This run uses the IHP SG13G2 PDK with a modified .lib file. The gates' delay, capacitance and power values were changed, so the results differ from those of the original IHP SG13G2. The other PDK files (.lef, .gds, wire RC) are unchanged.

**src/rtl/uart_tx_dev_if.sv**
```systemverilog
// Register bus between the bridge and the UART transmitter.
// No latency of its own: read data is combinational from the addressed register.
// No backpressure: every write strobe is taken on the clock edge where it is high.
interface uart_tx_dev_if;
    logic [1:0]  addr;
    logic        we;
    logic [31:0] wdin;
    logic [31:0] rdout;

    modport master (output addr, output we, output wdin, input rdout);
    modport slave  (input addr, input we, input wdin, output rdout);
endinterface

```
**src/rtl/uart_tx_dev.sv**
```systemverilog
// UART transmitter: byte FIFO, DATA/CTRL/STATUS/DIV registers, 8N1 serializer.
// Latency: a byte written to an empty FIFO with EN=1 starts its start bit one edge later.
// Backpressure: none on the bus; a DATA write into a full FIFO is dropped and flags OVF.
module uart_tx_fifo #(
    parameter int W     = 8,
    parameter int DEPTH = 4,
    parameter int CW    = $clog2(DEPTH) + 1
) (
    input  logic          clk,
    input  logic          arst_n,
    input  logic          push_vld,
    output logic          push_rdy,
    input  logic [W-1:0]  push_dat,
    output logic          pop_vld,
    input  logic          pop_rdy,
    output logic [W-1:0]  pop_dat,
    output logic [CW-1:0] count
);
    localparam int AW = (DEPTH > 1) ? $clog2(DEPTH) : 1;

    logic [W-1:0]  mem [DEPTH];
    logic [AW-1:0] wptr, rptr;
    logic          full, push_fire, pop_fire;

    assign full      = (count == CW'(DEPTH));
    assign pop_vld   = (count != '0);
    // A full FIFO still takes a push when the head leaves on the same edge.
    assign push_rdy  = !full || pop_rdy;
    assign push_fire = push_vld && push_rdy;
    assign pop_fire  = pop_rdy && pop_vld;
    assign pop_dat   = mem[rptr];

    always_ff @(posedge clk) begin
        if (push_fire) mem[wptr] <= push_dat;
    end

    always_ff @(posedge clk or negedge arst_n) begin
        if (!arst_n) begin
            wptr  <= '0;
            rptr  <= '0;
            count <= '0;
        end else begin
            if (push_fire) wptr <= wptr + AW'(1);
            if (pop_fire)  rptr <= rptr + AW'(1);
            case ({push_fire, pop_fire})
                2'b10:   count <= count + CW'(1);
                2'b01:   count <= count - CW'(1);
                default: count <= count;
            endcase
        end
    end
endmodule

module uart_tx_dev #(
    parameter logic [15:0] DIV_RESET  = 16'd16,
    parameter int          FIFO_DEPTH = 4
) (
    input  logic          clk,
    input  logic          rst,
    uart_tx_dev_if.slave  bus,
    output logic          txd,
    output logic          int_req
);
    localparam int CW = $clog2(FIFO_DEPTH) + 1;

    typedef enum logic [1:0] {IDLE, START, DATA, STOP} state_t;

    state_t        state, state_nx;
    logic [15:0]   div_reg, div_act, bit_cnt;
    logic [2:0]    bit_idx;
    logic [7:0]    shreg;
    logic          en, ie, ovf;
    logic          busy, pop, bit_end;
    logic          wr_data, wr_ctrl, wr_div;
    logic          fifo_push_rdy, fifo_vld, fifo_full;
    logic [7:0]    fifo_dat;
    logic [CW-1:0] fifo_cnt;
    logic          unused_wdin;

    assign wr_data     = bus.we && (bus.addr == 2'd0);
    assign wr_ctrl     = bus.we && (bus.addr == 2'd1);
    assign wr_div      = bus.we && (bus.addr == 2'd3);
    assign fifo_full   = (fifo_cnt == CW'(FIFO_DEPTH));
    assign bit_end     = (bit_cnt == div_act - 16'd1);
    assign unused_wdin = ^bus.wdin[31:16];

    uart_tx_fifo #(.W(8), .DEPTH(FIFO_DEPTH), .CW(CW)) u_fifo (
        .clk      (clk),
        .arst_n   (rst),
        .push_vld (wr_data),
        .push_rdy (fifo_push_rdy),
        .push_dat (bus.wdin[7:0]),
        .pop_vld  (fifo_vld),
        .pop_rdy  (pop),
        .pop_dat  (fifo_dat),
        .count    (fifo_cnt)
    );

    always_ff @(posedge clk or negedge rst) begin
        if (!rst) state <= IDLE;
        else      state <= state_nx;
    end

    always_comb begin
        state_nx = state;
        pop      = 1'b0;
        busy     = (state != IDLE);
        txd      = 1'b1;
        case (state)
            IDLE: begin
                if (en && fifo_vld) begin
                    pop      = 1'b1;
                    state_nx = START;
                end
            end
            START: begin
                txd = 1'b0;
                if (bit_end) state_nx = DATA;
            end
            DATA: begin
                txd = shreg[0];
                if (bit_end && (bit_idx == 3'd7)) state_nx = STOP;
            end
            STOP: begin
                if (bit_end) begin
                    if (en && fifo_vld) begin
                        pop      = 1'b1;
                        state_nx = START;
                    end else begin
                        state_nx = IDLE;
                    end
                end
            end
            default: state_nx = IDLE;
        endcase
    end

    // div_act is only refreshed while idle or at a bit boundary, so a DIV
    // write never stretches or shortens the bit in flight.
    always_ff @(posedge clk or negedge rst) begin
        if (!rst) begin
            bit_cnt <= '0;
            bit_idx <= '0;
            shreg   <= '0;
            div_act <= DIV_RESET;
            int_req <= 1'b0;
        end else begin
            if (pop)                         shreg <= fifo_dat;
            else if (state == DATA && bit_end) shreg <= {1'b0, shreg[7:1]};
            if (state == IDLE || bit_end) begin
                bit_cnt <= '0;
                div_act <= div_reg;
            end else begin
                bit_cnt <= bit_cnt + 16'd1;
            end
            if (state != DATA)   bit_idx <= '0;
            else if (bit_end)    bit_idx <= bit_idx + 3'd1;
            int_req <= ie && !fifo_vld && !busy;
        end
    end

    always_ff @(posedge clk or negedge rst) begin
        if (!rst) begin
            en      <= 1'b0;
            ie      <= 1'b0;
            ovf     <= 1'b0;
            div_reg <= DIV_RESET;
        end else begin
            if (wr_ctrl) begin
                en  <= bus.wdin[0];
                ie  <= bus.wdin[1];
                ovf <= 1'b0;
            end else if (wr_data && !fifo_push_rdy) begin
                ovf <= 1'b1;
            end
            if (wr_div) div_reg <= (bus.wdin[15:0] == 16'd0) ? 16'd1 : bus.wdin[15:0];
        end
    end

    always_comb begin
        bus.rdout = '0;
        case (bus.addr)
            2'd1:    bus.rdout = {30'b0, ie, en};
            2'd2:    bus.rdout = {23'b0, 5'(fifo_cnt), ovf, busy, !fifo_vld, fifo_full};
            2'd3:    bus.rdout = {16'b0, div_reg};
            default: bus.rdout = '0;
        endcase
    end
endmodule

```
**src/flat_wrapper.sv**
```systemverilog
// flat-port wrapper written by rule: the top's interface ports become plain ports
module uart_tx_dev_flat 
#(
    parameter logic [15:0] DIV_RESET  = 16'd16,
    parameter int          FIFO_DEPTH = 4
)
  (clk, rst, txd, int_req, bus_addr, bus_we, bus_wdin, bus_rdout);
  uart_tx_dev_if bus_i ();
  input  logic clk;
  input  logic rst;
  output logic txd;
  output logic int_req;
  input wire logic [$bits(bus_i.addr)-1:0] bus_addr;
  input wire logic [$bits(bus_i.we)-1:0] bus_we;
  input wire logic [$bits(bus_i.wdin)-1:0] bus_wdin;
  output wire logic [$bits(bus_i.rdout)-1:0] bus_rdout;
  assign bus_i.addr = bus_addr;
  assign bus_i.we = bus_we;
  assign bus_i.wdin = bus_wdin;
  assign bus_rdout = bus_i.rdout;
  uart_tx_dev #(.DIV_RESET(DIV_RESET), .FIFO_DEPTH(FIFO_DEPTH)) u_core (.clk(clk), .rst(rst), .bus(bus_i), .txd(txd), .int_req(int_req));
endmodule
```
**config.mk**
```make
export PLATFORM = ihp-sg13g2
export DESIGN_NAME = uart_tx_dev_flat
export DESIGN_NICKNAME = d
export VERILOG_FILES = /design/src/rtl/uart_tx_dev_if.sv /design/src/rtl/uart_tx_dev.sv /design/src/flat_wrapper.sv
export SDC_FILE = /design/constraint.sdc
export NUM_CORES = 1
export LEC_CHECK = 0
export ABC_AREA = 0
export BUFFER_PORTS_ARGS = -buffer_cell sg13g2_buf_2
export CAP_MARGIN = 20
export CORE_ASPECT_RATIO = 0.6
export CORE_MARGIN = 22
export CORE_UTILIZATION = 24
export DETAILED_ROUTE_END_ITERATION = 8
export LIB_FILES = /design/modified/sg13g2_stdcell_typ_1p20V_25C.lib
export PLACE_DENSITY_LB_ADDON = 0.05
export RECOVER_POWER = 100
export SLEW_MARGIN = 20
export SYNTH_ARGS = -nofsm -noshare
export SYNTH_HDL_FRONTEND = slang
export SYNTH_SLANG_ARGS = --single-unit
```
**constraint.sdc**
```tcl
create_clock -name clk -period 3.34 [get_ports clk]
set_clock_uncertainty 0.1 [all_clocks]
set_input_delay 1.002 -clock clk [delete_from_list [all_inputs] [get_ports clk]]
set_output_delay 1.002 -clock clk [all_outputs]
set_load 0.005 [all_outputs]
```
**ihp-sg13g2_excerpts/config.mk**
```make
# From ihp-sg13g2/config.mk (excerpt)
# A value set with ?= is a default, which the design's own settings replace.
export DONT_USE_CELLS += \
sg13g2_lgcp_1 \
sg13g2_sighold \
sg13g2_slgcp_1 \
sg13g2_dfrbp_2
export MIN_ROUTING_LAYER    ?= Metal2
export MAX_ROUTING_LAYER    ?= Metal5
```
**ihp-sg13g2_excerpts/tech.lef**
```lef
# From ihp-sg13g2/lef/sg13g2_tech.lef (excerpt)
LAYER Metal1
  TYPE ROUTING ;
  DIRECTION HORIZONTAL ;
  PITCH 0.42 ;
  WIDTH 0.16 ;
END Metal1
LAYER Metal2
  TYPE ROUTING ;
  DIRECTION VERTICAL ;
  PITCH 0.48 ;
  WIDTH 0.20 ;
END Metal2
LAYER Metal3
  TYPE ROUTING ;
  DIRECTION HORIZONTAL ;
  PITCH 0.42 ;
  WIDTH 0.20 ;
END Metal3
LAYER Metal4
  TYPE ROUTING ;
  DIRECTION VERTICAL ;
  PITCH 0.48 ;
  WIDTH 0.20 ;
END Metal4
LAYER Metal5
  TYPE ROUTING ;
  DIRECTION HORIZONTAL ;
  PITCH 0.42 ;
  WIDTH 0.20 ;
END Metal5
# From ihp-sg13g2/lef/sg13g2_stdcell.lef (excerpt)
SITE CoreSite
  CLASS CORE ;
  SIZE 0.48 BY 3.78 ;
END CoreSite
```
**ihp-sg13g2_excerpts/setRC.tcl**
```tcl
# From ihp-sg13g2/setRC.tcl (excerpt)
# Resistance in kohm and capacitance in pF, per um of wire. Final timing uses extracted values instead.
set_layer_rc -layer Metal2 -resistance 2.53519E-03 -capacitance 1.69121E-04
set_layer_rc -layer Metal3 -resistance 1.54329E-03 -capacitance 1.82832E-04
set_layer_rc -layer Metal4 -resistance 6.31424E-04 -capacitance 1.66454E-04
set_layer_rc -layer Metal5 -resistance 6.84051E-04 -capacitance 8.57431E-05
set_wire_rc -signal -resistance 2.07259E-03 -capacitance 1.73072E-04
set_wire_rc -clock -resistance 2.48603E-03 -capacitance 1.44812E-04
```
**ihp-sg13g2_excerpts/modified/cells.lib**
```liberty
/* modified .lib (not the original values) */
/* An excerpt, not the whole library; the values are the modified ones that the flow read. Cells:
   for some kinds of gate, the type with the most total area after synthesis of run 1. It also
   covers part of the worst setup path after synthesis of run 1. Some of that path's arcs have their
   delay table, with only the index points near the path's slews and loads. Further tables are
   examples, with their first few index points only. Other cells, attributes and tables are omitted.
   */
/* /design/modified/sg13g2_stdcell_typ_1p20V_25C.lib (modified) */
library (sg13g2_stdcell_typ_1p20V_25C) {
  delay_model : table_lookup;
  capacitive_load_unit (1,pf);
  leakage_power_unit : "1pW";
  time_unit : "1ns";
  voltage_unit : "1V";
  input_threshold_pct_fall : 50;
  input_threshold_pct_rise : 50;
  nom_voltage : 1.2;
  output_threshold_pct_fall : 50;
  output_threshold_pct_rise : 50;
  slew_lower_threshold_pct_fall : 20;
  slew_lower_threshold_pct_rise : 20;
  slew_upper_threshold_pct_fall : 80;
  slew_upper_threshold_pct_rise : 80;
  power_lut_template (POWER_7x7ds1) {
    variable_1 : input_transition_time;
    variable_2 : total_output_net_capacitance;
  }
  lu_table_template (TIMING_DELAY_7x7ds1) {
    variable_1 : input_net_transition;
    variable_2 : total_output_net_capacitance;
  }
  power_lut_template (passive_POWER_7x1ds1) {
    variable_1 : input_transition_time;
  }
  cell (sg13g2_a21oi_1) {
    area : 9.072;
    cell_leakage_power : 75.5548;
    pin (Y) {
      direction : "output";
      function : "!((A1*A2)+B1)";
      max_capacitance : 0.3;
      timing () {
        related_pin : "A2";
        timing_sense : negative_unate;
        timing_type : combinational;
        cell_fall (TIMING_DELAY_7x7ds1) {
          index_1 ("0.0186, 0.0966, 0.174");
          index_2 ("0.001, 0.0234");
          values ( \
            "0.0384792, 0.121654", \
            "0.0638222, 0.154513", \
            "0.0804812, 0.182972" \
          );
        }
      }
    }
    pin (A1) {
      direction : "input";
      capacitance : 0.00403865;
    }
    pin (A2) {
      direction : "input";
      capacitance : 0.00408632;
    }
    pin (B1) {
      direction : "input";
      capacitance : 0.00385691;
    }
  }
  cell (sg13g2_and2_1) {
    area : 9.072;
    cell_leakage_power : 93.5748;
    pin (X) {
      direction : "output";
      function : "(A*B)";
      max_capacitance : 0.3;
      timing () {
        related_pin : "A";
        timing_sense : positive_unate;
        timing_type : combinational;
        cell_rise (TIMING_DELAY_7x7ds1) {
          index_1 ("0.0186, 0.0966, 0.174");
          index_2 ("0.001, 0.0234, 0.039");
          values ( \
            "0.08022, 0.163449, 0.21633", \
            "0.11917, 0.203576, 0.256365", \
            "0.144729, 0.230136, 0.283198" \
          );
        }
      }
    }
    pin (A) {
      direction : "input";
      capacitance : 0.0022883;
    }
    pin (B) {
      direction : "input";
      capacitance : 0.00228251;
    }
  }
  cell (sg13g2_buf_1) {
    area : 7.2576;
    cell_leakage_power : 120.246;
    pin (X) {
      direction : "output";
      function : "A";
      max_capacitance : 0.3;
      timing () {
        related_pin : "A";
        timing_sense : positive_unate;
        timing_type : combinational;
        cell_rise (TIMING_DELAY_7x7ds1) {
          index_1 ("0.0186, 0.0966, 0.174, 0.3294, 0.6408");
          index_2 ("0.001, 0.0234, 0.039, 0.0648");
          values ( \
            "0.0735573, 0.170666, 0.235159, 0.341612", \
            "0.122802, 0.220857, 0.285455, 0.391741", \
            "0.153606, 0.252753, 0.317228, 0.423693", \
            "0.196704, 0.300002, 0.364355, 0.47034", \
            "0.254643, 0.368532, 0.432333, 0.538183" \
          );
        }
      }
      internal_power () {
        related_pin : "A";
        rise_power (POWER_7x7ds1) {
          index_1 ("0.0186, 0.0966");
          index_2 ("0.001, 0.0234, 0.039");
          values ( \
            "0.00640015, 0.00685935, 0.00684756", \
            "0.00609622, 0.0064726, 0.00655862" \
          );
        }
      }
    }
    pin (A) {
      direction : "input";
      capacitance : 0.00210495;
    }
  }
  cell (sg13g2_dfrbpq_1) {
    area : 48.9888;
    cell_leakage_power : 500.306;
    pin (Q) {
      direction : "output";
      function : "IQ";
      max_capacitance : 0.3;
      timing () {
        related_pin : "CLK";
        timing_sense : non_unate;
        timing_type : rising_edge;
        cell_rise (TIMING_DELAY_7x7ds1) {
          index_1 ("0.0186, 0.0966");
          index_2 ("0.001, 0.0234, 0.039");
          values ( \
            "0.151623, 0.214909, 0.256926", \
            "0.188067, 0.251911, 0.29404" \
          );
        }
      }
    }
    pin (CLK) {
      direction : "input";
      capacitance : 0.00285277;
      internal_power () {
        rise_power (passive_POWER_7x1ds1) {
          index_1 ("0.0186, 0.0966");
          values ( \
            "0.0192214, 0.0185493" \
          );
        }
      }
    }
    pin (D) {
      direction : "input";
      capacitance : 0.00146221;
    }
    pin (RESET_B) {
      direction : "input";
      capacitance : 0.00523926;
    }
    ff (IQ,IQN) {
      clear : "RESET_B'";
      clocked_on : "CLK";
      next_state : "D";
    }
  }
  cell (sg13g2_inv_1) {
    area : 5.4432;
    cell_leakage_power : 55.4428;
    pin (Y) {
      direction : "output";
      function : "!(A)";
      max_capacitance : 0.3;
      timing () {
        related_pin : "A";
        timing_sense : negative_unate;
        timing_type : combinational;
        cell_rise (TIMING_DELAY_7x7ds1) {
          index_1 ("0.0186, 0.0966, 0.174");
          index_2 ("0.001, 0.0234");
          values ( \
            "0.0170687, 0.0704644", \
            "0.0330617, 0.105725", \
            "0.0410512, 0.133655" \
          );
        }
      }
    }
    pin (A) {
      direction : "input";
      capacitance : 0.00355564;
    }
  }
  cell (sg13g2_mux2_1) {
    area : 18.144;
    cell_leakage_power : 179.827;
    pin (X) {
      direction : "output";
      function : "(!S*A0)+(S*A1)";
      max_capacitance : 0.3;
      timing () {
        related_pin : "A0";
        timing_sense : positive_unate;
        timing_type : combinational;
        cell_rise (TIMING_DELAY_7x7ds1) {
          index_1 ("0.0186, 0.0966, 0.174");
          index_2 ("0.001, 0.0234, 0.039");
          values ( \
            "0.10809, 0.204709, 0.265441", \
            "0.156678, 0.253753, 0.314617", \
            "0.189742, 0.288039, 0.349098" \
          );
        }
      }
      internal_power () {
        related_pin : "S";
        rise_power (POWER_7x7ds1) {
          index_1 ("0.0186, 0.0966, 0.174");
          index_2 ("0.001, 0.0234");
          values ( \
            "0.011346, 0.0118217", \
            "0.0112318, 0.0116834", \
            "0.0111928, 0.0115559" \
          );
        }
      }
    }
    pin (A0) {
      direction : "input";
      capacitance : 0.00372594;
    }
    pin (A1) {
      direction : "input";
      capacitance : 0.00386538;
    }
    pin (S) {
      direction : "input";
      capacitance : 0.00676742;
    }
  }
  cell (sg13g2_nand2_1) {
    area : 7.2576;
    cell_leakage_power : 71.4961;
    pin (Y) {
      direction : "output";
      function : "!(A*B)";
      max_capacitance : 0.3;
    }
    pin (A) {
      direction : "input";
      capacitance : 0.00317452;
    }
    pin (B) {
      direction : "input";
      capacitance : 0.00327593;
    }
  }
  cell (sg13g2_nand2b_1) {
    area : 9.072;
    pin (Y) {
      direction : "output";
      function : "!(!A_N*B)";
      max_capacitance : 0.3;
      timing () {
        related_pin : "A_N";
        timing_sense : positive_unate;
        timing_type : combinational;
        cell_rise (TIMING_DELAY_7x7ds1) {
          index_1 ("0.174, 0.3294");
          index_2 ("0.001, 0.0234");
          values ( \
            "0.133094, 0.216404", \
            "0.170141, 0.256251" \
          );
        }
      }
    }
    pin (A_N) {
      direction : "input";
      capacitance : 0.0024664;
    }
    pin (B) {
      direction : "input";
      capacitance : 0.00332791;
    }
  }
  cell (sg13g2_nor2_1) {
    area : 7.2576;
    cell_leakage_power : 72.9727;
    pin (Y) {
      direction : "output";
      function : "!(A+B)";
      max_capacitance : 0.3;
      timing () {
        related_pin : "A";
        timing_sense : negative_unate;
        timing_type : combinational;
        cell_rise (TIMING_DELAY_7x7ds1) {
          index_1 ("0.0186, 0.0966");
          index_2 ("0.001, 0.0234");
          values ( \
            "0.0322999, 0.133146", \
            "0.0505202, 0.157111" \
          );
        }
      }
    }
    pin (A) {
      direction : "input";
      capacitance : 0.00285824;
    }
    pin (B) {
      direction : "input";
      capacitance : 0.00274392;
    }
  }
  cell (sg13g2_o21ai_1) {
    area : 9.072;
    cell_leakage_power : 149.435;
    pin (Y) {
      direction : "output";
      function : "!((A1+A2)*B1)";
      max_capacitance : 0.3;
      timing () {
        related_pin : "A1";
        timing_sense : negative_unate;
        timing_type : combinational;
        cell_rise (TIMING_DELAY_7x7ds1) {
          index_1 ("0.0186, 0.0966");
          index_2 ("0.001, 0.0234");
          values ( \
            "0.0695152, 0.232572", \
            "0.0991622, 0.266273" \
          );
        }
      }
    }
    pin (A1) {
      direction : "input";
      capacitance : 0.00404586;
    }
    pin (A2) {
      direction : "input";
      capacitance : 0.00400872;
    }
    pin (B1) {
      direction : "input";
      capacitance : 0.00385156;
    }
  }
  cell (sg13g2_or4_1) {
    area : 14.5152;
    cell_leakage_power : 130.314;
    pin (X) {
      direction : "output";
      function : "(A+B+C+D)";
      max_capacitance : 0.3;
      timing () {
        related_pin : "A";
        timing_sense : positive_unate;
        timing_type : combinational;
        cell_rise (TIMING_DELAY_7x7ds1) {
          index_1 ("0.0186, 0.0966");
          index_2 ("0.001, 0.0234, 0.039");
          values ( \
            "0.064848, 0.131703, 0.174121", \
            "0.106205, 0.172913, 0.215345" \
          );
        }
      }
    }
    pin (A) {
      direction : "input";
      capacitance : 0.00227731;
    }
    pin (B) {
      direction : "input";
      capacitance : 0.00219749;
    }
    pin (C) {
      direction : "input";
      capacitance : 0.00216866;
    }
    pin (D) {
      direction : "input";
      capacitance : 0.00209642;
    }
  }
  cell (sg13g2_tiehi) {
    area : 7.2576;
    cell_leakage_power : 37.743;
    pin (L_HI) {
      direction : "output";
      function : "1";
    }
  }
  cell (sg13g2_xnor2_1) {
    area : 14.5152;
    cell_leakage_power : 183.081;
    pin (Y) {
      direction : "output";
      function : "!(A^B)";
      max_capacitance : 0.3;
      timing () {
        related_pin : "A";
        timing_sense : non_unate;
        timing_type : combinational;
        cell_rise (TIMING_DELAY_7x7ds1) {
          index_1 ("0.0186, 0.0966, 0.174");
          index_2 ("0.001, 0.0234, 0.039");
          values ( \
            "0.0799623, 0.27403, 0.40623", \
            "0.120449, 0.321317, 0.454052", \
            "0.145599, 0.362159, 0.496041" \
          );
        }
      }
    }
    pin (A) {
      direction : "input";
      capacitance : 0.00556557;
    }
    pin (B) {
      direction : "input";
      capacitance : 0.00503743;
    }
  }
}
```
(results with the modified .lib)
* Word level (Yosys, flattened, before mapping) *
Memory sizes are Yosys's and may differ from the RTL's.
Index checks and enable logic that the tools add are counted.

operators by class
  add/sub/neg operators = 7
  reductions and logical operators = 27
  eq/ne operators = 16
  multiplexer cells = 22

operator list
  cell                   count
  $pmux 16 s3            1
  $mux 16                2
  $add 16x1->16 const B  1
  $eq 16x16->1           1
  $logic_not 16->1       1
  $mux 8                 2
  $sub 16x1->16 const B  1
  $logic_and 1x1->1      11
  $eq 2x2->1 const B     5
  $reduce_bool 2->1      5
  $mux 2                 4
  $ne 2x1->1 const B     4
  $pmux 2 s4             1
  $mux 1                 7
  $add 3x1->3 const B    2
  $eq 2x1->1 const B     3
  $eq 3x3->1 const B     2
  $mux 3                 2
  $pmux 3 s2             1
  $add 2x1->2 const B    2
  $logic_not 1->1        4
  $logic_not 2->1        2
  $pmux 1 s2             2
  $reduce_and 4->1       1
  other kinds (4)        5

word-level totals
  memories = 1
  output and inout bits = 34
  RAM bits = 32
  register bits after elaboration = 72
  bits of input ports = 37
  word-level logic and storage cells = 86

memory list
  memory             depth  width  rd ports  clocked after Yosys merged registers in  wr ports  RTL line           RTL
  u_core.u_fifo.mem  4      8      1         0                                        1         uart_tx_dev.sv:21  logic [W-1:0] mem [DEPTH];

* Depth between registers and ports, before layout *
Gate-level depths: netlist of run 1.

  word-level depth = 10
  mapped depth = 14
  depth with buffers taken out = 8

* By module *
Synthesis of run 1 repeated with hierarchy kept, for this count alone.

unflattened totals
  cells, all modules = 496
  area total of the unflattened synthesis = 9942.8 um^2

by module, submodules not included
  module        sequential area each (um^2)  cells an instance  area an instance (um^2)  instances
  uart_tx_dev   3184.3                       367                6573.5                   1
  uart_tx_fifo  1910.6                       129                3369.3                   1

* Worst setup path after synthesis of run 1 *
OpenSTA, ideal clock, no wires.

  path type = in2out
  from = in bus_addr[0]
  to = out bus_rdout[4]
  required time = 2.238 ns
  arrival time = 1.713 ns
  slack = 0.525 ns
  path buffers = 2
  stages on the path = 4
  cells stage by stage = buf_1 buf_1 nand2b_1 a21oi_1

between the ends
  longest elaborated chain between the ends = 2
  elaborated cells on any way between the ends = 4
  those cells by class = eq/ne (3); mux (1)

RTL lines
  element                                   RTL line            RTL
  start, declared                           flat_wrapper.sv:13  input wire logic [$bits(bus_i.addr)-1:0] bus_addr;
  $eq 2x2->1 or $eq 2x1->1 (tied branches)  uart_tx_dev.sv:182  case (bus.addr)
  $pmux 16 s3 *                             uart_tx_dev.sv:182
  end, declared                             flat_wrapper.sv:16  output wire logic [$bits(bus_i.rdout)-1:0] bus_rdout;

Mark *: on every way between the ends. The rest lies on a longest branch, timed or not.

* Worst setup path after layout of run 1 *
  from = in bus_addr[1]
  to = out bus_rdout[14]

The elaborated chain is that of the path after synthesis.

* Use of the excerpt's cells after synthesis of run 1 *
instances and area
  cell                           count  area of all instances (um^2)
  dfrbpq_1                       104    5094.8
  mux2_1                         75     1360.8
  buf_1                          44     319.3
  xnor2_1                        20     290.3
  nor2_1                         33     239.5
  and2_1                         23     208.7
  nand2_1                        28     203.2
  o21ai_1                        14     127.0
  a21oi_1                        13     117.9
  nand2b_1                       11     99.8
  inv_1                          16     87.1
  or4_1                          4      58.1
  tiehi                          1      7.3
  types not in the excerpt (20)  149    2088.1
  total                          535    10301.9

* Worst setup path after synthesis of run 1, arc by arc *
OpenSTA, ideal clock, no wires.

start of the path
  path type = in2out
  input arrival = 1.0020 ns

arcs
  cell      arc     transitions  input transition (ns)  load capacitance (pF)  arc delay (ns)  output arrival (ns)
  buf_1     A->X    rise->rise   0.0000                 0.0319                 0.1937          1.1957
  buf_1     A->X    rise->rise   0.2038                 0.0316                 0.2956          1.4913
  nand2b_1  A_N->Y  rise->rise   0.2038                 0.0042                 0.1520          1.6432
  a21oi_1   A2->Y   rise->fall   0.0656                 0.0050                 0.0694          1.7127

at the end point
  arrival time = 1.7127 ns
  required time = 2.2380 ns
  slack = 0.5253 ns

(results with the modified .lib)
==> results of run 1 <==
-- worst reg2reg max path: cells and delay by family (launching register included) --
family / cells / stage delay [ns]
and+or+nand+nor: 3 / 0.93
DFF: 1 / 0.24
buffers and inverters: 1 / 0.38
AOI/OAI and AO/OA: 3 / 0.50
muxes: 2 / 0.62
-- placed cells by master, fill, tap and decap left out --
cell type,n
sg13g2_a21o_1,3
sg13g2_mux2_1,75
sg13g2_and4_1,6
sg13g2_nand2_1,29
sg13g2_nor2_1,33
sg13g2_buf_8,3
sg13g2_a21oi_1,13
sg13g2_nand4_1,12
sg13g2_nor4_1,9
sg13g2_nand2b_1,11
sg13g2_a221oi_1,6
sg13g2_buf_4,8
sg13g2_o21ai_1,14
sg13g2_a22oi_1,8
sg13g2_xnor2_1,20
sg13g2_inv_1,16
sg13g2_buf_16,16
sg13g2_or4_1,4
sg13g2_nor3_1,10
sg13g2_nor2b_1,17
sg13g2_buf_1,52
sg13g2_tielo,16
sg13g2_buf_2,26
sg13g2_nor4_2,2
sg13g2_and3_1,5
sg13g2_and2_1,23
sg13g2_xor2_1,18
sg13g2_tiehi,32
sg13g2_mux4_1,8
sg13g2_nand3_1,11
sg13g2_dfrbpq_1,104
sg13g2_or2_1,4
-- cell families (layout without fill, tap and decap cells) --
family | after synthesis | after routing | share of synthesized area
AOI/OAI and AO/OA | 44 | 44 | 0.0444
xor gates and xnor gates | 38 | 38 | 0.0535
buffers and inverters | 88 | 121 | 0.0868
DFF | 104 | 104 | 0.495
muxes | 83 | 83 | 0.162
other | 2 | 48 | 0.00141
and+or+nand+nor | 176 | 176 | 0.158
-- metrics by stage --
| stage | std cells | instance area (µm²) | hold WS [ns] | worst slack, ns | utilization |
|---|---|---|---|---|---|
| after CTS | 614 | 11400 | 0.185 | 0.290 | 0.270 |
| final | 614 | 11400 | 0.183 | 0.241 | 0.267 |
| after detailed placement | 589 | 10600 | 0.171 | 0.293 | 0.249 |
| after global routing | 614 | 11400 | 0.199 | 0.113 | 0.267 |
| after floorplan | 581 | 10600 | 0.153 | 0.525 | - |
| after global placement | 589 | 10600 | 0.163 | 0.305 | 0.249 |
-- cells in the mapped netlist --
library cell     instances  area, µm²
sg13g2_buf_1            44        319
sg13g2_a22oi_1           8       86.8
sg13g2_nand2b_1         11       99.8
sg13g2_and3_1            5       63.5
sg13g2_buf_16            2       90.7
sg13g2_nand2_1          28        203
sg13g2_or4_1             4       58.1
sg13g2_nand2_2           1       10.9
sg13g2_xor2_1           18        261
sg13g2_tiehi             1       7.26
sg13g2_tielo             1       7.26
sg13g2_nand4_1          12        131
sg13g2_nor2b_1          17        154
sg13g2_or2_1             4       36.3
sg13g2_o21ai_1          14        127
sg13g2_inv_1            16       87.1
sg13g2_nand3_1          11       99.8
sg13g2_a21o_1            3       38.1
sg13g2_nor4_2            2       43.5
sg13g2_and2_1           23        209
sg13g2_nor2_1           33        240
sg13g2_buf_2            13        118
sg13g2_buf_8            10        236
sg13g2_mux4_1            8        305
sg13g2_mux2_1           75       1360
sg13g2_buf_4             3       43.5
sg13g2_a21oi_1          13        118
sg13g2_and4_1            6       87.1
sg13g2_dfrbpq_1        104       5090
sg13g2_a221oi_1          6       87.1
sg13g2_xnor2_1          20        290
sg13g2_nor4_1            9       98.0
sg13g2_nor3_1           10       90.7
-- report_power, final --
| part | switching, W | total, W | internal (W) |
|---|---|---|---|
| logic | 0.000388 | 0.00107 | 0.000680 |
| registers | 0.000314 | 0.00429 | 0.00398 |
| clock network | 0.000391 | 0.00130 | 0.000913 |
| total | 0.00109 | 0.00667 | 0.00557 |
-- area by class of cell --
class | instances | area, µm²
fill | 2852 | 31100
sequential | 104 | 5090
multi-input combinational | 341 | 4290
clock buffer | 25 | 865
timing repair buffer | 80 | 660
tie | 48 | 348
inverter | 16 | 87.1
-- per-layer routing --
metal   vias to the layer above  global-route usage  share of wire
Metal5                        -                   0              0
Metal4                        0                   0         0.0022
Metal3                        5              0.0965           0.56
Metal2                     1714              0.0885           0.44
Metal1                     1994                   -              -
-- worst min-delay path by stage --
stage	startpoint	cells past startpoint	endpoint	slack, ns
2_1_floorplan	u_core.ovf$_DFFE_PN0P_	2	u_core.ovf$_DFFE_PN0P_	0.15
3_3_place_gp	u_core.ovf$_DFFE_PN0P_	2	u_core.ovf$_DFFE_PN0P_	0.16
3_5_place_dp	u_core.ovf$_DFFE_PN0P_	2	u_core.ovf$_DFFE_PN0P_	0.17
4_1_cts	u_core.ovf$_DFFE_PN0P_	2	u_core.ovf$_DFFE_PN0P_	0.19
5_1_grt	u_core.shreg[7]$_DFFE_PN0P_	2	u_core.shreg[6]$_DFFE_PN0P_	0.20
6_report	u_core.ovf$_DFFE_PN0P_	2	u_core.ovf$_DFFE_PN0P_	0.18
==> impl.org, run 1 <==
** STA
- Final hold violation count :: 0
- Setup total negative slack on the finished layout was measured at 0 ns.
- In this run the tightest slew margin relative to its limit is 0.787.
- Count of final max-slew check failures :: 0
- At the pin with the least slew margin, the transition time is 0.533 ns.
- Final clock period utilization by the worst path :: 0.928
- Setup repair after global routing left no endpoint under its margin.
- Final setup vio count :: 0
- Maximum clock rate :: 323 MHz
- Number of max-fanout violations in the final report :: 1
- After layout, the minimum clock period comes to 3.10 ns.

** Pwr
- Peak VDD IR :: 5250 µV
- Summed over all cells, the static leakage comes to 1340 nW.
- Summing internal, switching and leakage power gives 0.00667 W.
- Ratio of total power to cell area :: 587 nW/µm²

** Detailed routing
- The first detailed-routing pass ran for 4 iterations.
- DR vias :: 3713
- Routed wire length :: 21.5 mm
- Drt drc :: 0
- Average routed wire per standard cell :: 35.0 µm
- The count of nets left with antenna violations once routing finished came out at 0.
- Post-route Metal2 wirelength :: 9.39 mm
- Routed via count divided by cell count :: 6.05
- In this run, the number of DRC markers left after iteration 0 of detailed routing was 127.
- Detailed routing placed a total of 12.0 mm of wire on Metal3.
- In the detailed route, the total length drawn on Metal4 is 48 µm.

** Worst setup path
- Number of stages on the worst setup path :: 5
- The endpoint identified for the worst register-to-register timing path is u_core.u_fifo.mem[3][2]$_DFFE_PP_.
- In this run the register-to-register setup slack is 0.46 ns.
- For the worst setup path, the data required time is 2.24 ns.
- Critical path peak fanout :: 8
- The slowest stage of the critical path is the sg13g2_buf_2 cell.
- The signal on the critical path passes through buf_1 -> and2_1 -> buf_2 -> and2_1 -> buf_2.
- Launching point of the worst reg2reg path :: u_core.div_act[1]$_DFFE_PN0P_
- Crit end category :: output pin
- The number of cells on the worst reg-to-reg path is 9.
- The critical path contains buffers and inverters numbering 3 combined.
- Worst setup SP type :: input port
- In this run the worst setup path terminates at bus_rdout[14].
- In this run the worst setup path begins at bus_addr[1].
- Critical path class :: input port to output pin
- CP peak stage delay :: 0.26 ns
- Data on the critical path arrives at its endpoint at 2.00 ns.
- Worst path top cell family by delay :: buffers and inverters

** CTS
- The longest clock path from root to sink contains 2 buffers.
- Number of buffers inserted to repair setup after CTS :: 0
- At the later pin of the worst-skew pair, clock insertion delay measures 0.47 ns.
- For this design, the sink count on the clock tree is 104.
- The H-tree was split into 4 levels.
- Clock transition at the registers of the reported paths :: 0.05 ns
- Clock tree from TritonCTS :: built
- Root Buffer Master :: sg13g2_buf_8
- Number of buffers inserted by hold repair at cts :: 0
- Counting the buffers created by CTS gives 17.
- After clock tree synthesis, the repair step resized 0 gates.

** Cells and area
- Net count of the finished layout :: 645
- Fraction of final layout cells with drive strength greater than 1 :: 0.0896
- Flip-flop count of the largest register after layout :: 32
- Growth of design area from synthesis to finish :: 10.2%
- Largest reg by FF count :: u_core.u_fifo.mem
- The repair_antennas step left the layout with diodes totalling 0.

** Yosys
- Post-synthesis cell count :: 535
- In this run, synthesis produced a sequential element count of 104.
- Of the synthesized area, sequential elements account for 0.495.
- Synth Warn # :: 1
- Cell area after synthesis :: 10300 µm²
- After synthesis, the netlist uses 33 different library cells.
- Dividing the synthesized area by the synthesized cell count gives 19.3 µm².

** Die
- Core region area :: 42400 µm²
- The initialized floorplan defines 42 standard-cell rows.
- Top-level I/O count :: 71
- During tapcell insertion the tool placed 0 well taps.
- Die height :: 204 µm
- Overall die area :: 63700 µm²
- Die extent in x :: 311 µm
- For this configuration, the core starts out at a cell density of 0.243.

** Place
- Routability-driven placement finished with a final weighted congestion of 0.493.
- During placement, the flow inserted port buffers numbering 38.
- Once detailed placement completed, the half-perimeter wirelength came to 16.7 mm.

** Hold path
- Class of the tightest hold or removal check :: register to register

** Global route
- The number of antenna violations at the first check in global routing was 0.
- The total overflow left after global routing is 0.
- Total GRT Usage :: 0.0466
- First-pass GRT wire length :: 32.2 mm
- Via count of the first global-routing pass :: 4233
- Maximum number of pins on one net before global-route repair :: 17

** Job
- Max-cap violations in this run came to 0.

** Outcome
- Violated checks :: max-fanout violations
- The run finished, with violations left.
Power figures use the tool's default switching activity.
==> run 2: changes to the inputs <==
Settings changed: CAP_MARGIN 20 to 15, CORE_MARGIN 22 to not set.
(results with the modified .lib)
==> run 2 against run 1 <==
Effect of this change: the flow still finishes with violations (max-fanout violations); register-to-register slack worse by 0.07 ns; combinational power is essentially flat; global-route usage rose by 0.12 points.
==> impl.org, run 2 (synthesized netlist as in run 1, its figures left out) <==
** Hold path
- For hold timing, the worst endpoint is u_core.ovf$_DFFE_PN0P_.
- The worst hold path belongs to the class register to register.
- Worst hold path cell count :: 2 (unchanged)
- Hold path start :: u_core.ovf$_DFFE_PN0P_

** Place
- The total instance count after detailed placement was 584 (-0.85%).
- Port Buf Inserts :: 38 (unchanged)
- The detailed-placement wirelength estimate was 16.0 mm (-3.9%).
- RD Place Congestion :: 0.460 (-6.7%)

** CTS
- TritonCTS built the clock tree.
- Total CTS buffers :: 17 (unchanged)
- Deepest level of the CTS H-tree :: 4 (unchanged)
- Count of clock tree sinks :: 104 (unchanged)
- Clock Path Buffers :: 2 (unchanged)
- The post-CTS setup buffer count came to 0 (unchanged).
- Clock transition at the registers of the reported paths :: 0.05 ns (about the same)
- Source-to-sink clock delay at the later pin of the worst-skew pair :: 0.47 ns (about the same)
- CTS placed an instance of sg13g2_buf_8 at the clock tree root.
- Post-cts repair resize count :: 0 (unchanged)
- The number of hold buffers added after cts came to 0 (unchanged).

** STA
- The number of max-fanout violations in the final report came to 1 (unchanged).
- Worst hold margin :: 0.187 ns (+0.00362 ns)
- Count of final max-slew check failures :: 0 (unchanged)
- The post-route setup TNS came to 0 ns (unchanged).
- Maximum clock rate :: 331 MHz (+2.7%)
- Tmin final :: 3.02 ns (-0.0824 ns)
- Final hold violation count :: 0 (unchanged)
- Final setup vio count :: 0 (unchanged)
- Unrepaired setup endpoints after global routing :: false
- Final clock period utilization by the worst path :: 0.903 (-0.0247)
- Worst Tran Pin Value :: 0.569 ns (+0.0358 ns)
- The headroom to the max-slew limit came to 0.773 (-0.0143).

** Cells and area
- Most frequent cells in the layout :: sg13g2_dfrbpq_1, sg13g2_mux2_1, sg13g2_buf_1, sg13g2_nor2_1
- Compared with the post-synthesis result, the final layout area differs by 9.78%.
- The total inserted antenna cells was 0 (unchanged).
- Fraction of final layout cells with drive strength greater than 1 :: 0.0985 (+0.00895)
- Cell Count, Final, Fillers Out :: 609 (-0.81%)
- Leaving out fill and tap cells, the most frequent cell in the layout is sg13g2_dfrbpq_1.
- Layout fillers :: 2853 (+0.035%)
- Flip-flop count of the largest register after layout :: 32 (unchanged)
- Net count of the finished layout :: 640 (-0.78%)
- Largest reg by FF count :: u_core.u_fifo.mem

** Die
- The height of the chip came to 195 µm (-4.4%).
- The chip width was 302 µm (-2.9%).
- Overall die area :: 59100 µm² (-7.2%)
- The I/O pin count came to 71 (unchanged).
- The floorplan core area was 42400 µm² (-0.18%).
- Placement row count :: 42 (unchanged)
- Number of tap instances :: 0 (unchanged)
- The initial cell density of the core came to 0.243 (+0.000437).

** Pwr
- The total power divided by cell area is 588 nW/µm² (+0.21%).
- Peak VDD IR :: 4330 µV (-18%)
- The standby leakage power was 1340 nW (-0.21%).

** Worst setup path
- CP peak stage delay :: 0.26 ns (about the same)
- Critical path peak fanout :: 8 (unchanged)
- In this run the critical register-to-register path is launched from u_core.div_act[1]$_DFFE_PN0P_.
- The largest individual stage delay along the critical path comes from the cell sg13g2_buf_2.
- Data required time of the worst path :: 2.24 ns (about the same)
- Worst-path cell chain :: buf_2 -> and2_1 -> buf_2 -> and2_1 -> buf_1
- Critical path class :: input port to output pin
- STA classifies the critical path endpoint as an output pin.
- The worst setup slack for register-to-register paths was 0.39 ns (-0.07 ns).
- The worst setup path is launched from an input port.
- The critical path data arrival time is 1.91 ns (-0.09 ns).
- The worst reg2reg path depth was 9 (unchanged).
- The worst register-to-register path ends at u_core.u_fifo.mem[0][2]$_DFFE_PP_.

** Global route
- The final global-route overflow total came to 0 (unchanged).
- The total routing resource utilization after global routing came to 0.0478 (+0.00117).
- Via count of the first global-routing pass :: 4263 (+0.71%)
- Number of antenna violations at the first check in global routing :: 0 (unchanged)
- The wire length of the first global-routing pass came to 31.2 mm (-3.4%).
- Maximum number of pins on one net before global-route repair :: 17 (unchanged)

** Detailed routing
- Average routed wire per standard cell :: 34.0 µm (-2.9%)
- Routed Metal3 length :: 11.6 mm (-3.5%)
- The detailed-routing iteration count for the pre-antenna-repair pass was 4 (unchanged).
- The number of remaining DRC errors was 0 (unchanged).
- Count of antenna-violating nets left after detailed routing :: 0 (unchanged)
- The via density per instance came to 6.16 (+1.9%).
- The amount of wire on Metal4 after detailed routing is 22 µm (-54%).
- DR vias :: 3753 (+1.1%)
- The initial DRC count came to 136 (+7.1%).
- The aggregate routed wire length was 20.7 mm (-3.7%).
- Post-route Metal2 wirelength :: 9.06 mm (-3.5%)

** Job
- The max-cap check violation count was 0 (unchanged).

** Outcome
- Violated checks :: max-fanout violations
- The run finished, with violations left.
[run 2: cell count changes in the layout (fill, tap and decap cells not counted), sizes merged]
cell / change
buf: -5
[run 2: report_power, final]
part	switching (W)	internal [W]
clock network	0.000392	0.000914
logic	0.000376	0.000680
registers	0.000314	0.00398
[run 2: metrics by stage]
stage,util,power [W],instance area (µm²),setup slack (ns)
floorplan,-,0.00522,10600,0.525
global placement,0.249,0.00541,10600,0.285
detailed placement,0.249,0.00542,10600,0.277
CTS,0.270,0.00672,11400,0.274
global route,0.267,0.00690,11300,0.124
finish,0.267,0.00666,11300,0.323
[run 2: worst max-delay path by stage]
stage | from | end | slack (ns) | depth (start not counted)
after floorplan | bus_addr[0] | bus_rdout[4] | 0.53 | 4
after global placement | bus_addr[0] | bus_rdout[14] | 0.28 | 5
after detailed placement | bus_addr[0] | bus_rdout[14] | 0.28 | 5
after CTS | bus_addr[0] | bus_rdout[14] | 0.27 | 5
after global routing | u_core.div_act[1]$_DFFE_PN0P_ | u_core.u_fifo.mem[0][2]$_DFFE_PP_ | 0.12 | 9
final | bus_addr[0] | bus_rdout[14] | 0.32 | 5
[run 2: final cells by class]
class,count,area (µm²),share of cell area
timing repair buffer,75,619,0.0547
inverter,16,87.1,0.00770
sequential,104,5090,0.451
tie,48,348,0.0308
clock buffer,25,865,0.0765
multi-input combinational,341,4290,0.380
[run 2: worst max-delay path: cells and delay by family]
family	cells	cell delay, ns
simple gates	2	0.37
buf+inv	3	0.55
[run 2: per-layer routing]
layer | up-vias | GRT usage | part of all wire
Metal1 | 1990 | - | -
Metal2 | 1755 | 0.0932 | 0.44
Metal3 | 8 | 0.0968 | 0.56
Metal4 | 0 | 0 | 0.0011
Metal5 | - | 0 | 0
==> run 3: changes to the inputs <==
Clock period 3.34 ns to 2.6 ns, I/O delays scaled along.
(results with the modified .lib)
==> run 3 against run 2 <==
Effect of this change: the run still ends with max-fanout violations unresolved; sequential cell count is the same; clock power grew 28%; sequential share of layout area shrank 1.7 points; hold slack lost 0.0046 ns; first-iteration DRC count shrank 24%; combinational power grew 39%.
==> impl.org, run 3 (synthesized netlist as in run 1, its figures left out) <==
** Detailed routing
- The number of remaining DRC errors was 0 (unchanged).
- The amount of wire on Metal4 after detailed routing came to 126 µm (+470%).
- Routed wire length :: 21.0 mm (+1.5%)
- The detailed router used layers up to and including Metal4.
- Post-route Metal2 wirelength :: 9.31 mm (+2.7%)
- The detailed-routing iteration count for the pre-antenna-repair pass came to 4 (unchanged).
- Routed Metal3 length :: 11.6 mm (-0.28%)
- The via count was 3785 (+0.85%).
- Average routed wire per standard cell :: 33.1 µm (-2.6%)
- Routed via count divided by cell count :: 5.96 (-3.3%)
- The initial DRC count came to 104 (-24%).
- Count of antenna-violating nets left after detailed routing :: 0 (unchanged)

** CTS
- The number of hold buffers added after cts is 0 (unchanged).
- The maximum level of the CTS H-tree is 4 (unchanged).
- Clock Path Buffers :: 2 (unchanged)
- The tree is rooted in a sg13g2_buf_8.
- TritonCTS built the clock tree.
- The sink count of the clock tree came to 104 (unchanged).
- The clock slew seen by the registers of the worst setup and hold paths was 0.05 ns (about the same).
- The insertion delay to the later sink of the worst-skew pair is 0.46 ns (about the same).
- Total CTS buffers :: 17 (unchanged)

** Worst setup path
- The cell that appears most often on the critical path is sg13g2_buf_2.
- The worst register-to-register path ends at u_core.u_fifo.wptr[0]$_DFFE_PN0P_.
- Critical path peak fanout :: 8 (unchanged)
- The setup path with the least slack is of type input port to output pin.
- Number of cells on the worst reg-to-reg path :: 11 (+2)
- Among all stages on the critical path, the largest delay is contributed by sg13g2_buf_2.
- CP peak stage delay :: 0.21 ns (-0.05 ns)
- Worst-path cell chain :: buf_2 -> buf_2 -> nand2b_1 -> a21oi_1 -> buf_2
- Slack of the worst reg-to-reg path :: 0.18 ns (-0.21 ns)
- Crit end category :: output pin
- CP arrival :: 1.59 ns (-0.32 ns)
- In this run the critical register-to-register path is launched from u_core.div_act[3]$_DFFE_PN0P_.
- Worst setup SP type :: input port
- The worst path required time is 1.72 ns (-0.52 ns).

** STA
- Aggregate negative setup slack :: 0 ns (unchanged)
- Static timing analysis puts the maximum clock frequency at 404 MHz.
- Setup repair after global routing could not meet its margin everywhere.
- The headroom to the max-slew limit is 0.815 (+0.0423).
- The count of final setup violators is 0 (unchanged).
- Final hold violation count :: 0 (unchanged)
- Worst Tran Pin Value :: 0.463 ns (-0.106 ns)
- Final clock period utilization by the worst path :: 0.951
- Count of final max-slew check failures :: 0 (unchanged)
- Final worst setup slack :: 0.127 ns (-0.196 ns)
- Tmin final :: 2.47 ns
- Number of max-fanout violations in the final report :: 1 (unchanged)

** Global route
- Total GRT Usage :: 0.0481 (+0.000319)
- First-pass GRT wire length :: 31.4 mm (+0.83%)
- The largest net degree at the start of global routing is 17 (unchanged).
- Number of antenna violations at the first check in global routing :: 0 (unchanged)
- The via count of the first global-routing pass was 4257 (-0.14%).
- Total congestion overflow after global routing :: 0 (unchanged)

** Place
- Port Buf Inserts :: 38 (unchanged)
- The final weighted congestion in routability-driven placement is 0.461 (+0.22%).
- The total instance count after detailed placement is 606 (+3.8%).
- HPWL after detailed placement :: 16.5 mm (+2.6%)
- The worst slack at placement came to -0.0188 ns (-0.296 ns).

** Cells and area
- Final cell utilization of the core :: 0.278 (+0.0109)
- Most frequent standard cell in the layout excluding fill and tap cells :: sg13g2_dfrbpq_1
- More flip-flops sit in one register than any other, and that register is u_core.u_fifo.mem.
- Net count of the finished layout :: 666 (+4.1%)
- # diodes :: 0 (unchanged)
- The filler cell count was 2824 (-1.0%).
- Most frequent cells in the layout :: sg13g2_dfrbpq_1, sg13g2_mux2_1, sg13g2_buf_2, sg13g2_buf_1
- Cell Count, Final, Fillers Out :: 635 (+4.3%)
- Fraction of final layout cells with drive strength greater than 1 :: 0.148 (+0.0495)
- Relative to the synthesized area, the layout overhead comes to 14.2%.
- Flip-flop count of the largest register after layout :: 32 (unchanged)

** Pwr
- The worst ir drop on vdd came to 9080 µV (+110%).
- The standby leakage power came to 1340 nW (-0.36%).
- Total power :: 0.00863 W (+30%)
- The total power divided by cell area is 733 nW/µm² (+25%).

** Die
- The height of the chip came to 195 µm (unchanged).
- The floorplan core area was 42400 µm² (unchanged).
- Overall die area :: 59100 µm² (unchanged)
- Placement row count :: 42 (unchanged)
- Initial standard-cell utilization of the core :: 0.243 (unchanged)
- Die extent in x :: 302 µm (unchanged)
- The inserted tap cell count is 0 (unchanged).
- Top-level I/O count :: 71 (unchanged)

** Outcome
- Outcome :: finished with violations
- Violated checks :: max-fanout violations

** Job
- Max capacitance violation total :: 0 (unchanged)

** Hold path
- Hold path start :: u_core.ovf$_DFFE_PN0P_
- For hold timing, the worst endpoint is u_core.ovf$_DFFE_PN0P_.
- Worst hold path cell count :: 2 (unchanged)
- Class of the tightest hold or removal check :: register to register
## run 3: worst max-delay path by stage
stage          slack (ns)  depth (start not counted)                     startpoint                                end
6_report             0.13                          5                    bus_addr[0]                       bus_rdout[6]
5_1_grt             -0.06                          9  u_core.div_act[3]$_DFFE_PN0P_  u_core.u_fifo.mem[3][1]$_DFFE_PP_
4_1_cts              0.01                         11  u_core.div_act[0]$_DFFE_PN0P_  u_core.u_fifo.wptr[1]$_DFFE_PN0P_
3_5_place_dp        -0.02                         11  u_core.div_act[1]$_DFFE_PN0P_        u_core.shreg[6]$_DFFE_PN0P_
3_3_place_gp        -0.03                         11  u_core.div_act[0]$_DFFE_PN0P_        u_core.shreg[3]$_DFFE_PN0P_
2_1_floorplan        0.07                          7                    bus_addr[0]     u_core.div_reg[10]$_DFFE_PN0P_
## run 3: layer usage
metal | GRT usage | vias to the layer above
Metal5 | 0 | -
Metal4 | 0 | 0
Metal3 | 0.0963 | 23
Metal2 | 0.0952 | 1721
Metal1 | - | 2041
## run 3: where the power goes
part / total [W] / switching (W) / internal, W
Combinational: 0.00147 / 0.000541 / 0.000933
Sequential: 0.00548 / 0.000364 / 0.00511
Clock: 0.00168 / 0.000509 / 0.00117
Total: 0.00863 / 0.00141 / 0.00722
## run 3: critical path, delay by kind of cell
family / cells / cell delay, ns
buf+inv: 3 / 0.51
simple gates: 1 / 0.18
compound gates: 1 / 0.12
## run 3: timing repair
action	CTS	global route
hold endpoints to repair	0	0
gates resized for setup	2	11
setup endpoints to repair	7	75
setup buffers	0	4
pin swaps	0	11
## run 3: metrics by stage
stage	hold slack [ns]	cell area (µm²)
final	0.182	11800
after floorplan	0.153	10600
after CTS	0.179	11700
after detailed placement	0.164	10800
after global routing	0.202	11800
after global placement	0.164	10800
## run 3: layout make-up
type	instances	area [µm²]	area share
Clock buffer	25	865	0.0735
Inverter	16	87.1	0.00740
Multi-Input combinational cell	341	4330	0.368
Sequential cell	104	5100	0.433
Tie cell	48	348	0.0296
Timing Repair Buffer	101	1050	0.0889
